## config.mk

```make
export PLATFORM = asap7
export DESIGN_NAME = uart_tx_fifo
export DESIGN_NICKNAME = d
export VERILOG_FILES = /design/src/rtl/uart_pkg.sv /design/src/rtl/uart_fifo_ram.sv /design/src/rtl/uart_tx_fifo.sv
export SDC_FILE = /design/constraint.sdc
export NUM_CORES = 1
export LEC_CHECK = 0
export BUFFER_PORTS_ARGS = -buffer_cell BUFx2_ASAP7_75t_R
export CAP_MARGIN = 15
export CORE_MARGIN = 1
export CORE_UTILIZATION = 39
export CORNER = TC
export DETAILED_ROUTE_END_ITERATION = 8
export PLACE_DENSITY = 0.65
export SYNTH_ARGS = -nofsm -noshare
export SYNTH_HDL_FRONTEND = slang
export SYNTH_SLANG_ARGS = --single-unit
```

## constraint.sdc

```tcl
# times in ps, capacitances in fF
create_clock -name clk_i -period 994 [get_ports clk_i]
set_input_delay 49.7 -clock clk_i [delete_from_list [all_inputs] [get_ports clk_i]]
set_output_delay 49.7 -clock clk_i [all_outputs]
set_load 1 [all_outputs]
```

## src/rtl/uart_pkg.sv

```systemverilog
// ---------------------------------------------------------------------------
// uart_pkg
// Shared types and constants for the UART transmit path.
//   uart_fifo_trig_e     : transmit interrupt threshold select (trig_lvl_i)
//   UART_FIFO_DEPTH_DEF  : default number of transmit FIFO entries
// ---------------------------------------------------------------------------
package uart_pkg;

  typedef enum logic [1:0] {
    TRIG_1_8 = 2'd0,
    TRIG_1_4 = 2'd1,
    TRIG_1_2 = 2'd2,
    TRIG_3_4 = 2'd3
  } uart_fifo_trig_e;

  localparam int UART_FIFO_DEPTH_DEF = 16;

endpackage

```

## src/rtl/uart_fifo_ram.sv

```systemverilog
// ---------------------------------------------------------------------------
// uart_fifo_ram
// DEPTH x 8 register array: one synchronous write port, one asynchronous
// read port. Contents are not reset.
//   clk_i    : clock
//   we_i     : write enable
//   waddr_i  : write address
//   wdata_i  : write data
//   raddr_i  : read address
//   rdata_o  : read data (combinational from raddr_i)
// ---------------------------------------------------------------------------
module uart_fifo_ram #(
  parameter int DEPTH = 16,
  localparam int AW   = $clog2(DEPTH)
) (
  input  logic          clk_i,
  input  logic          we_i,
  input  logic [AW-1:0] waddr_i,
  input  logic [7:0]    wdata_i,
  input  logic [AW-1:0] raddr_i,
  output logic [7:0]    rdata_o
);

  logic [7:0] mem_q [DEPTH];

  always_ff @(posedge clk_i) begin
    if (we_i) begin
      mem_q[waddr_i] <= wdata_i;
    end
  end

  assign rdata_o = mem_q[raddr_i];

endmodule

```

## src/rtl/uart_tx_fifo.sv

```systemverilog
// ---------------------------------------------------------------------------
// uart_tx_fifo
// Transmit byte buffer between the THR write path and uart_tx. Holds up to
// DEPTH bytes (one byte when lcr_fen_i is low), presents the head byte on the
// rdy/ack handshake, reports level/full/empty, flags pushes dropped while
// full and raises a level-based transmit interrupt.
//
// Build option: define UART_TX_FIFO_TRIG_EN to make tx_irq_o use the
// programmable threshold selected by trig_lvl_i; otherwise trig_lvl_i is
// ignored and tx_irq_o equals empty_o.
//
// Ports:
//   clk_i, rst_i          : clock, asynchronous active-high reset
//   lcr_fen_i             : FIFO enable (0 = single-entry holding register)
//   fifo_clr_i            : synchronous flush
//   wr_data_i, wr_en_i    : push byte / strobe
//   uart_tx_data_o        : head byte
//   uart_tx_data_rdy_o    : head byte valid
//   uart_tx_data_ack_i    : pop strobe from uart_tx
//   trig_lvl_i            : interrupt threshold select
//   level_o, full_o, empty_o : occupancy status
//   ovf_o, ovf_clr_i      : sticky overflow flag and its clear
//   tx_irq_o              : transmit interrupt
// ---------------------------------------------------------------------------
module uart_tx_fifo
  import uart_pkg::*;
#(
  parameter int DEPTH = UART_FIFO_DEPTH_DEF,
  localparam int LW   = $clog2(DEPTH) + 1
) (
  input  logic          clk_i,
  input  logic          rst_i,
  input  logic          lcr_fen_i,
  input  logic          fifo_clr_i,
  input  logic [7:0]    wr_data_i,
  input  logic          wr_en_i,
  output logic [7:0]    uart_tx_data_o,
  output logic          uart_tx_data_rdy_o,
  input  logic          uart_tx_data_ack_i,
  input  logic [1:0]    trig_lvl_i,
  output logic [LW-1:0] level_o,
  output logic          full_o,
  output logic          empty_o,
  output logic          ovf_o,
  input  logic          ovf_clr_i,
  output logic          tx_irq_o
);

  localparam int AW = $clog2(DEPTH);

  logic [AW-1:0] rptr_q, rptr_d;
  logic [AW-1:0] wptr_q, wptr_d;
  logic [LW-1:0] level_q, level_d;
  logic          ovf_q, ovf_d;
  // Registered copy of lcr_fen_i: capacity is taken from it so no status
  // output depends combinationally on the input, and a mismatch with the
  // live input marks a mode change that must flush.
  logic          fen_q;

  logic [LW-1:0] cap;
  logic          full, empty;
  logic          push, pop, flush;

  assign cap   = fen_q ? LW'(DEPTH) : LW'(1);
  assign full  = (level_q == cap);
  assign empty = (level_q == '0);

  assign pop   = uart_tx_data_ack_i && !empty;
  // A push while full still fits when the head leaves in the same cycle.
  assign push  = wr_en_i && (!full || pop);
  assign flush = fifo_clr_i || (lcr_fen_i != fen_q);

  always_comb begin
    rptr_d  = rptr_q;
    wptr_d  = wptr_q;
    level_d = level_q;
    if (flush) begin
      rptr_d  = '0;
      wptr_d  = '0;
      level_d = '0;
    end else begin
      if (push) wptr_d = wptr_q + AW'(1);
      if (pop)  rptr_d = rptr_q + AW'(1);
      case ({push, pop})
        2'b10:   level_d = level_q + LW'(1);
        2'b01:   level_d = level_q - LW'(1);
        default: level_d = level_q;
      endcase
    end
  end

  // Set has priority over clear. A push discarded by a flush is not counted
  // as an overflow.
  always_comb begin
    ovf_d = ovf_q;
    if (wr_en_i && full && !pop && !flush) begin
      ovf_d = 1'b1;
    end else if (ovf_clr_i) begin
      ovf_d = 1'b0;
    end
  end

  always_ff @(posedge clk_i or posedge rst_i) begin
    if (rst_i) begin
      rptr_q  <= '0;
      wptr_q  <= '0;
      level_q <= '0;
      ovf_q   <= 1'b0;
      fen_q   <= 1'b0;
    end else begin
      rptr_q  <= rptr_d;
      wptr_q  <= wptr_d;
      level_q <= level_d;
      ovf_q   <= ovf_d;
      fen_q   <= lcr_fen_i;
    end
  end

  uart_fifo_ram #(
    .DEPTH (DEPTH)
  ) u_ram (
    .clk_i   (clk_i),
    .we_i    (push && !flush),
    .waddr_i (wptr_q),
    .wdata_i (wr_data_i),
    .raddr_i (rptr_q),
    .rdata_o (uart_tx_data_o)
  );

  assign uart_tx_data_rdy_o = !empty;
  assign level_o            = level_q;
  assign full_o             = full;
  assign empty_o            = empty;
  assign ovf_o              = ovf_q;

`ifdef UART_TX_FIFO_TRIG_EN
  // Threshold select is registered so tx_irq_o is decoded purely from state.
  uart_fifo_trig_e trig_q;

  always_ff @(posedge clk_i or posedge rst_i) begin
    if (rst_i) begin
      trig_q <= TRIG_1_8;
    end else begin
      trig_q <= uart_fifo_trig_e'(trig_lvl_i);
    end
  end

  function automatic logic [LW-1:0] trig_thresh(input uart_fifo_trig_e t);
    case (t)
      TRIG_1_8: trig_thresh = LW'(DEPTH / 8);
      TRIG_1_4: trig_thresh = LW'(DEPTH / 4);
      TRIG_1_2: trig_thresh = LW'(DEPTH / 2);
      default:  trig_thresh = LW'((3 * DEPTH) / 4);
    endcase
  endfunction

  assign tx_irq_o = fen_q ? (level_q <= trig_thresh(trig_q)) : empty;
`else
  logic unused_trig;
  assign unused_trig = ^trig_lvl_i;
  assign tx_irq_o    = empty;
`endif

endmodule

```

Yosys cells after proc, flatten, opt, wreduce, memory -nomap -nowiden
Memories as Yosys holds them, arrays and structs flattened. Cells that the tools add are included.

Register bits: 15. Bits in writable memories: 128. Logic and storage cells: 42. Memories: 1. Output and inout port bits: 18.

Memories: u_ram.mem_q (words 16, bits a word 8, read ports 1, clocked after memory_dff 0, wr ports 1, line uart_fifo_ram.sv:24) `logic [7:0] mem_q [DEPTH];`.

Add/sub/neg operators: 4. Equality and inequality tests: 4. Reduce and logical (&&, ||, !) cells: 17. Mux-type cells: 11.

Operators by type and width (number): 4-bit 2-to-1 mux (4); 5-bit 2-to-1 mux (2); 5-bit one-hot mux with 2 select lines (1); 4-bit by 1-bit adder with 4-bit output (second input constant) (2); 1-bit logical AND (6); 2-bit nonzero test (3); 5-bit by 1-bit adder with 5-bit output (second input constant) (1); 5-bit == test (1); 5-bit zero test (1); 5-bit by 1-bit subtractor with 5-bit output (second input constant) (1); 1-bit zero test (4); 1-bit 2-to-1 mux (4); 3-bit nonzero test (1); 2-bit by 1-bit == test with 1-bit output (second input constant) (1); 2-bit == test (second input constant) (1); 1-bit logical OR (2); 1-bit != test (1).

Longest topological paths before layout
Gate-level depths: netlist (run 1).

Depth after elaboration: 8. Depth in mapped cells: 9.

Hierarchy
Synthesis (run 1) repeated with hierarchy kept, for this count alone.

Cells, all modules: 809. Area, all modules: 105.661 um2.

By module, submodules not included: uart_fifo_ram (cells an instance 694, area each 90.454 um2, times used 1); uart_tx_fifo (cells an instance 115, area each 15.207 um2, times used 1).

Least setup slack after synthesis (run 1)
OpenSTA, ideal clock, no wires.

Path type: reg2reg. Start: reg level_q[0] (netlist: level_o[0]). End: reg level_q[3] (netlist: level_o[3]). Cell stages (with the launch flop): 10. Arrival: 346.4 ps. Slack: 628.9 ps. Period minus slack after synthesis: 365.1 ps. Path through: DFFASRHQNx1 > AND5x2 > OR3x1 > BUFx2 > FAx1 > FAx1 > AND2x2 > AO31x2 > XNOR2x2 > AND2x2.

Word-level cells in the longest chain between the ends: 8. Elaborated cells on any way between the ends: 14.

RTL lines: from (decl) (line uart_tx_fifo.sv:53) `logic [LW-1:0] level_q, level_d;`; from (signal assigned) (line uart_tx_fifo.sv:113) `level_q <= level_d;`; 5-bit zero test * (line uart_tx_fifo.sv:66) `assign empty = (level_q == '0);`; named net empty_o (line uart_tx_fifo.sv:43) `output logic empty_o,`; 1-bit zero test * (line uart_tx_fifo.sv:68) `assign pop = uart_tx_data_ack_i && !empty;`; 1-bit logical AND * (line uart_tx_fifo.sv:68); 1-bit logical OR (line uart_tx_fifo.sv:70) `assign push = wr_en_i && (!full || pop);`; 1-bit logical AND (line uart_tx_fifo.sv:70); 2-bit by 1-bit == test with 1-bit output / 2-bit == test (equally long branches) (line uart_tx_fifo.sv:84) `case ({push, pop})`; 5-bit one-hot mux with 2 select lines (line uart_tx_fifo.sv:84); 5-bit 2-to-1 mux (line uart_tx_fifo.sv:77) `if (flush) begin`.

The timed path passes the listed nets; every way through them passes the cells marked *. A chain may end at the register's enable or synchronous reset.

Worst setup path in the final report (run 1)
Start: reg rptr_q[2]. End: out uart_tx_data_o[2].

Word-level cells in the longest chain between the ends: 1.

RTL lines: from (decl) (line uart_tx_fifo.sv:51) `logic [AW-1:0] rptr_q, rptr_d;`; from (signal assigned) (line uart_tx_fifo.sv:111) `rptr_q <= rptr_d;`; memory read 16 x 8 bit; to (decl) (line uart_tx_fifo.sv:37) `output logic [7:0] uart_tx_data_o,`.

Every way passes these cells.

==> reports/metrics.json, run 1 <==
{
  "power_and_ir_drop": {
    "worst_ir_drop_vdd_mv": 1.45,
    "powerDensity_nw_per_um2": 3920,
    "p_leak_uw": 0.103,
    "netSwitchingFraction": 0.250,
    "design_power_total_uw": 437,
    "proportion_of_power_drawn_by_combinational_gates": 0.159,
    "cell_internal_pwr_uw": 328,
    "part_of_the_power_in_registers": 0.435,
    "switching_power_uw": 109,
    "clock_power_share": 0.406
  },
  "synthesis": {
    "synthDominantCellAreaShare": 0.354,
    "most_repeated_cell_in_the_gate_level_netlist_after_synthesis": "DFFHQNx1_ASAP7_75t_R",
    "synth.cell_area_sq_um": 105,
    "synth_commonest_cells": "DFFHQNx1_ASAP7_75t_R, AO21x1_ASAP7_75t_R, NAND2x1_ASAP7_75t_R",
    "netlist_instances": 816,
    "synth.yosys.seq_area_share": 0.408,
    "most_frequently_used_flop_master_after_synthesis": "DFFHQNx1_ASAP7_75t_R",
    "fraction_of_registers_with_async_set_or_reset_after_synthesis": 0.105,
    "yosys_register_bits": 143,
    "synth_cell_types": 29,
    "netlist_top_cells_area": "DFFHQNx1_ASAP7_75t_R, AO21x1_ASAP7_75t_R, NAND2x1_ASAP7_75t_R",
    "synthesis.area_per_instance_sq_um": 0.129,
    "synth.yosys.warnings": 1,
    "cell_type_with_the_largest_total_area_after_synthesis": "DFFHQNx1_ASAP7_75t_R"
  },
  "timing": {
    "final_max_slew_viol_count": 0,
    "slew_headroom": 0.188,
    "period_minus_slack_ps": 488,
    "final-hold-violation-count": 0,
    "final.setup.tns_ps": 0,
    "final.period_utilization": 0.491,
    "worst_pin_slew_ps": 260,
    "grt_setup_unrepaired": "false",
    "achievable-frequency_ghz": 2.05,
    "skew_ps": 4.77,
    "report.final.setup_viol": 0
  },
  "routing": {
    "route.detailed.wl_per_inst_um": 2.06,
    "vias_per_cell": 7.05,
    "drt_wl_total_mm": 1.97,
    "via_count": 6750,
    "detailedRoute.firstPassIterationCount": 4,
    "ant_nets": 0,
    "drt-initial-drc-count": 107,
    "drt_drc_violations_left": 0
  },
  "setup_path": {
    "setup.reg_to_reg.worst_slack_ps": 583,
    "worst_setup_path_start_kind": "flop",
    "crit_path_end_kind": "output port",
    "path_cells": "INVx1, OR3x1, AND3x1, AO21x1, BUFx2",
    "worst_ep_arrival_time_ps": 439,
    "cp_data_required_time_ps": 944,
    "start_of_the_worst_register_to_register_path": "level_o[0]$_DFFE_PP0P_",
    "crit_start": "rptr_q[2]$_DFFE_PP0P_",
    "worstPathMaxFanout": 19,
    "timing.setup.critical_path_class": "flop to output port",
    "crit_end": "uart_tx_data_o[2]",
    "critical_path_depth": 5,
    "crit_path_max_incr_delay_ps": 128,
    "cpMaxStageDelayCell": "DFFASRHQNx1_ASAP7_75t_R",
    "path_delay_family": "flip-flops",
    "crit_path_buffers_inverters": 2,
    "destination_of_the_worst_register_to_register_timing_path": "u_ram.mem_q[15][3]$_DFFE_PP_",
    "ff2ff_path_depth": 6
  },
  "grt": {
    "global_route.usage.total": 0.0711,
    "first_global_vias": 5902,
    "grt_max_degree": 107,
    "overflow": 0,
    "grt_pass1_wl_mm": 3.05
  },
  "clocking": {
    "cts_max_level": 4,
    "cts-root-to-sink-buffers": 2,
    "cts_setup_buffers": 0,
    "tritoncts_num_sinks": 143,
    "clock_tree.root_cell": "BUFx4_ASAP7_75t_R",
    "cts_made_buffers": 17,
    "clkLatencyLatePin_ps": 85,
    "cts_tree": "done",
    "clk_pin_slew_ps": 15
  },
  "place": {
    "routability_driven_placement_congestion_ratio": 0.537,
    "dpl.hpwl_mm": 1.21,
    "port-buffer-count": 32,
    "placedInstanceArea_sq_um": 106,
    "dpl.cell_count": 920
  },
  "floorplanning": {
    "core_region_area_sq_um": 265,
    "design.die.area_sq_um": 340,
    "num_rows": 60,
    "start_util": 0.398,
    "fp.dieH_um": 18.4,
    "boundaryPins": 35,
    "floorplan.die.width_um": 18.4
  },
  "final_layout": {
    "instances_no_fill": 957,
    "area_growth_syn_to_layout_pct": 5.84,
    "finish.net_count": 844,
    "final_core_utilization": 0.421,
    "post_route_cells_drive_above_1_share": 0.266,
    "n_antenna_cell": 0,
    "fin_area_sq_um": 112
  },
  "status": {
    "outcome": "finished, final reports clean"
  },
  "worst_hold_path": {
    "min_path_type": "input port to flop",
    "hold_depth": 3
  },
  "flow_run": {
    "max-cap-violations": 0
  }
}
-- registers in the layout (all words and copies together), names as in the netlist --
register / flops
level_o: 5
u_ram.mem_q: 128
fen_q: 1
ovf_o: 1
wptr_q: 4
rptr_q: 4
-- kinds of logic (layout without fill, tap and decap cells) --
group / count (synthesis) / count (layout) / synth area share
other cells: 1 / 15 / 0.000415
flops: 143 / 143 / 0.408
xor+xnor: 5 / 5 / 0.00761
compound gates: 246 / 246 / 0.233
buf+inv: 144 / 151 / 0.0956
simple gates: 275 / 275 / 0.251
fa+ha+maj: 2 / 2 / 0.00387
-- power by group through the flow --
stage	Combinational [uW]	Sequential [uW]	Clock, uW
CTS	69.8	191	179
floorplan	58.3	195	0
global route	73.2	191	185
global placement	68.9	195	0
detailed placement	69.3	195	0
finish	69.4	190	178
-- cell type report --
class | count | area (sq um)
Tie cell | 15 | 0.656
Tap cell | 120 | 3.50
Fill cell | 1344 | 153
Timing Repair Buffer | 40 | 3.00
Clock buffer | 26 | 5.19
Clock inverter | 5 | 0.423
Multi-Input combinational cell | 528 | 52.3
Inverter | 80 | 3.50
Sequential cell | 143 | 43.0
-- worst min path at each step --
stage / startpoint / endpoint / slack, ps
global route: fifo_clr_i / level_o[4]$_DFFE_PP0P_ / 3
finish: fifo_clr_i / level_o[4]$_DFFE_PP0P_ / 7
floorplan: lcr_fen_i / fen_q$_DFF_PP0_ / 39
detailed placement: lcr_fen_i / fen_q$_DFF_PP0_ / 57
global placement: lcr_fen_i / fen_q$_DFF_PP0_ / 57
CTS: fifo_clr_i / level_o[4]$_DFFE_PP0P_ / 3
-- layout by cell type (no fill, tap or decap), types with 3 or more instances in the layout --
cell / synthesis / layout
AND2x2_ASAP7_75t_R: 11 / 11
AND3x1_ASAP7_75t_R: 21 / 21
AND4x1_ASAP7_75t_R: 3 / 3
AND5x2_ASAP7_75t_R: 11 / 11
AO21x1_ASAP7_75t_R: 118 / 118
BUFx10_ASAP7_75t_R: 0 / 18
BUFx2_ASAP7_75t_R: 43 / 39
BUFx4f_ASAP7_75t_R: 1 / 4
DFFASRHQNx1_ASAP7_75t_R: 15 / 15
DFFHQNx1_ASAP7_75t_R: 128 / 128
INVx1_ASAP7_75t_R: 80 / 80
INVx3_ASAP7_75t_R: 0 / 3
NAND2x1_ASAP7_75t_R: 102 / 102
NOR2x1_ASAP7_75t_R: 84 / 84
OA211x2_ASAP7_75t_R: 57 / 57
OA21x2_ASAP7_75t_R: 56 / 56
OAI21x1_ASAP7_75t_R: 10 / 10
OR2x2_ASAP7_75t_R: 11 / 11
OR3x1_ASAP7_75t_R: 26 / 26
OR5x1_ASAP7_75t_R: 4 / 4
TIEHIx1_ASAP7_75t_R: 1 / 15
XNOR2x2_ASAP7_75t_R: 5 / 5
-- timing repair --
item                                   CTS  global route
hold buffers                             6             0
endpoints found under the hold margin   17             0
resized for setup                        0             0
-- stage by stage --
stage | hold WS (ps) | worst slack, ps
after global routing | 2.52 | 490
after detailed placement | 57.3 | 590
after global placement | 57.0 | 591
after CTS | 3.25 | 506
after floorplan | 39.3 | 629
final | 6.88 | 506
-- worst reg2reg max path, stage by stage, from the launching register on --
cell,delay [ps]
DFFASRHQNx1_ASAP7_75t_R,84
AND5x2_ASAP7_75t_R,53
OR2x2_ASAP7_75t_R,33
OA211x2_ASAP7_75t_R,52
OR5x1_ASAP7_75t_R,108
NAND2x1_ASAP7_75t_R,41
OA21x2_ASAP7_75t_R,26
-- layer usage --
layer | GRT usage | vias up | wire, um
M1 | - | 2722 | -
M2 | 0.175 | 3762 | 895
M3 | 0.135 | 233 | 921
M4 | 0.0206 | 33 | 120
M5 | 0.0181 | 0 | 33
M6 | 0 | 0 | 0
M7 | 0 | - | 0
Note: power is estimated with default switching activity, not from simulation.
==> inputs of run 2 (changes only) <==
PLACE_DENSITY = 0.67   (was 0.65)
clock period = 400 ps   (was 994 ps; I/O delays follow)
==> run 2 against run 1 <==
Effect of this change:
- sequential power increased by 150%
- non-clock buffer count increased by 28
- critical path type unchanged
- total power increased by 150%
- global-route usage about the same
==> reports/metrics.json, run 2 (synthesis gave the netlist of run 1 again) <==
{
  "status": {
    "outcome": "finished, final reports clean"
  },
  "place": {
    "placedInstanceArea_sq_um": 107,
    "routability_driven_placement_congestion_ratio": 0.547,
    "dpl.hpwl_mm": 1.25,
    "port-buffer-count": 32
  },
  "grt": {
    "grt_pass1_wl_mm": 3.10,
    "first_global_vias": 6015,
    "global_route.usage.total": 0.0715,
    "grt_max_degree": 67,
    "overflow": 0
  },
  "floorplanning": {
    "core_region_area_sq_um": 265,
    "num_rows": 60,
    "fp.dieH_um": 18.4,
    "design.die.area_sq_um": 340,
    "boundaryPins": 35,
    "start_util": 0.398,
    "floorplan.die.width_um": 18.4
  },
  "routing": {
    "route.detailed.wl_per_inst_um": 2.12,
    "routedLengthm2_um": 900,
    "drt-initial-drc-count": 128,
    "detailedRoute.firstPassIterationCount": 3,
    "via_count": 7037,
    "drt_wl_total_mm": 2.09,
    "ant_nets": 0,
    "m4WireLength_um": 158,
    "m3WireLength_mm": 1.00,
    "drt_drc_violations_left": 0,
    "vias_per_cell": 7.14
  },
  "final_layout": {
    "final_common_cell": "DFFHQNx1_ASAP7_75t_R",
    "area_growth_syn_to_layout_pct": 8.51,
    "n_antenna_cell": 0,
    "post_route_cells_drive_above_1_share": 0.292,
    "most-common-layout-cells": "DFFHQNx1_ASAP7_75t_R, AO21x1_ASAP7_75t_R, NAND2x1_ASAP7_75t_R",
    "registers.top_by_ff_count": "u_ram.mem_q",
    "fin_area_sq_um": 114,
    "fill_cells": 1295,
    "finish.net_count": 872,
    "largest_register_ffs": 128
  },
  "timing": {
    "final.period_utilization": 0.969,
    "final.setup.tns_ps": 0,
    "report.final.setup_viol": 0,
    "final_max_slew_viol_count": 0,
    "achievable-frequency_ghz": 2.58,
    "whs_ps": 1.48,
    "slew_headroom": 0.556,
    "final-hold-violation-count": 0,
    "worst_pin_slew_ps": 142,
    "period_minus_slack_ps": 388,
    "skew_ps": 5.97
  },
  "clocking": {
    "clkLatencyLatePin_ps": 85,
    "clock_tree.root_cell": "BUFx4_ASAP7_75t_R",
    "cts_max_level": 4,
    "tritoncts_num_sinks": 143,
    "cts_tree": "done",
    "cts_made_buffers": 17,
    "clk_pin_slew_ps": 16,
    "cts-root-to-sink-buffers": 2
  },
  "power_and_ir_drop": {
    "design_power_total_uw": 1090,
    "p_leak_uw": 0.109,
    "worst_ir_drop_vdd_mv": 4.55,
    "powerDensity_nw_per_um2": 9540
  },
  "setup_path": {
    "crit_path_end_kind": "output port",
    "crit_path_max_incr_delay_ps": 73,
    "cpMaxStageDelayCell": "DFFASRHQNx1_ASAP7_75t_R",
    "path_cells": "BUFx6f, BUFx10, NAND2x1, OA211x2, OR3x1, AND3x1, AO21x1, BUFx2",
    "cp_data_required_time_ps": 380,
    "worst_ep_arrival_time_ps": 368,
    "worstPathMaxFanout": 33,
    "worst_setup_path_start_kind": "flop",
    "timing.setup.critical_path_class": "flop to output port"
  },
  "flow_run": {
    "max-cap-violations": 0
  },
  "worst_hold_path": {
    "min_path_type": "input port to asynchronous set/reset pin"
  }
}
run 2: final cells by class:
type	count	area [sq um]	share of cell area
inverter	80	3.54	0.0310
tie	15	0.656	0.00574
sequential	143	43.0	0.376
tap	120	3.50	0.0306
multi-input combinational	528	52.3	0.457
clock inverter	6	0.481	0.00421
clock buffer	25	5.07	0.0444
timing repair buffer	68	5.83	0.0510
run 2: where the power goes:
group	internal, uW	switching, uW	total, uW
Combinational	98.7	82.2	181
Clock	268	169	437
Sequential	451	22.3	473
run 2: final timing paths:
kind / from / to / slack [ps] / cells past startpoint
worst min-delay path: rst_i / level_o[1]$_DFFE_PP0P_ / 1 / 4
max in group asynchronous: rst_i / rptr_q[3]$_DFFE_PP0P_ / 364 / 4
min in group clk_i: wr_data_i[7] / u_ram.mem_q[4][7]$_DFFE_PP_ / 3 / 3
worst max register to register: level_o[0]$_DFFE_PP0P_ / u_ram.mem_q[12][5]$_DFFE_PP_ / 18 / 6
worst min register to register: u_ram.mem_q[15][4]$_DFFE_PP_ / u_ram.mem_q[15][4]$_DFFE_PP_ / 66 / 2
worst max-delay path: rptr_q[0]$_DFFE_PP0P_ / uart_tx_data_o[1] / 12 / 8
run 2: through the flow:
step                       util  setup WS (ps)  instances
after floorplan               -           34.9        830
after global placement    0.402           31.3        930
after detailed placement  0.402           28.1        930
after CTS                 0.428           1.81        980
after global routing      0.432          -3.05        985
final                     0.432           12.5        985
run 2: repair_timing:
action | 4_1_cts | 5_1_grt
setup buffers | 0 | 1
endpoints found under the hold margin | 148 | 0
pin swaps | 0 | 0
hold buffers | 19 | 0
resized for setup | 2 | 16
endpoints found under the setup margin | 8 | 8
gates cloned | 0 | 4
run 2: worst max-delay path: cells and delay by family, from the launching register on:
kind                   cells  cell delay, ps
DFF                        1              73
and+or+nand+nor            3              59
AOI/OAI and AO/OA          2              62
buffers and inverters      3              81
run 2: routing by layer:
metal,vias up,global-route usage,part of all wire
M5,0,0.0132,0.012
M3,323,0.140,0.48
M7,-,0,0
M6,0,0,0
M2,3912,0.176,0.43
M1,2778,-,-
M4,24,0.0201,0.076
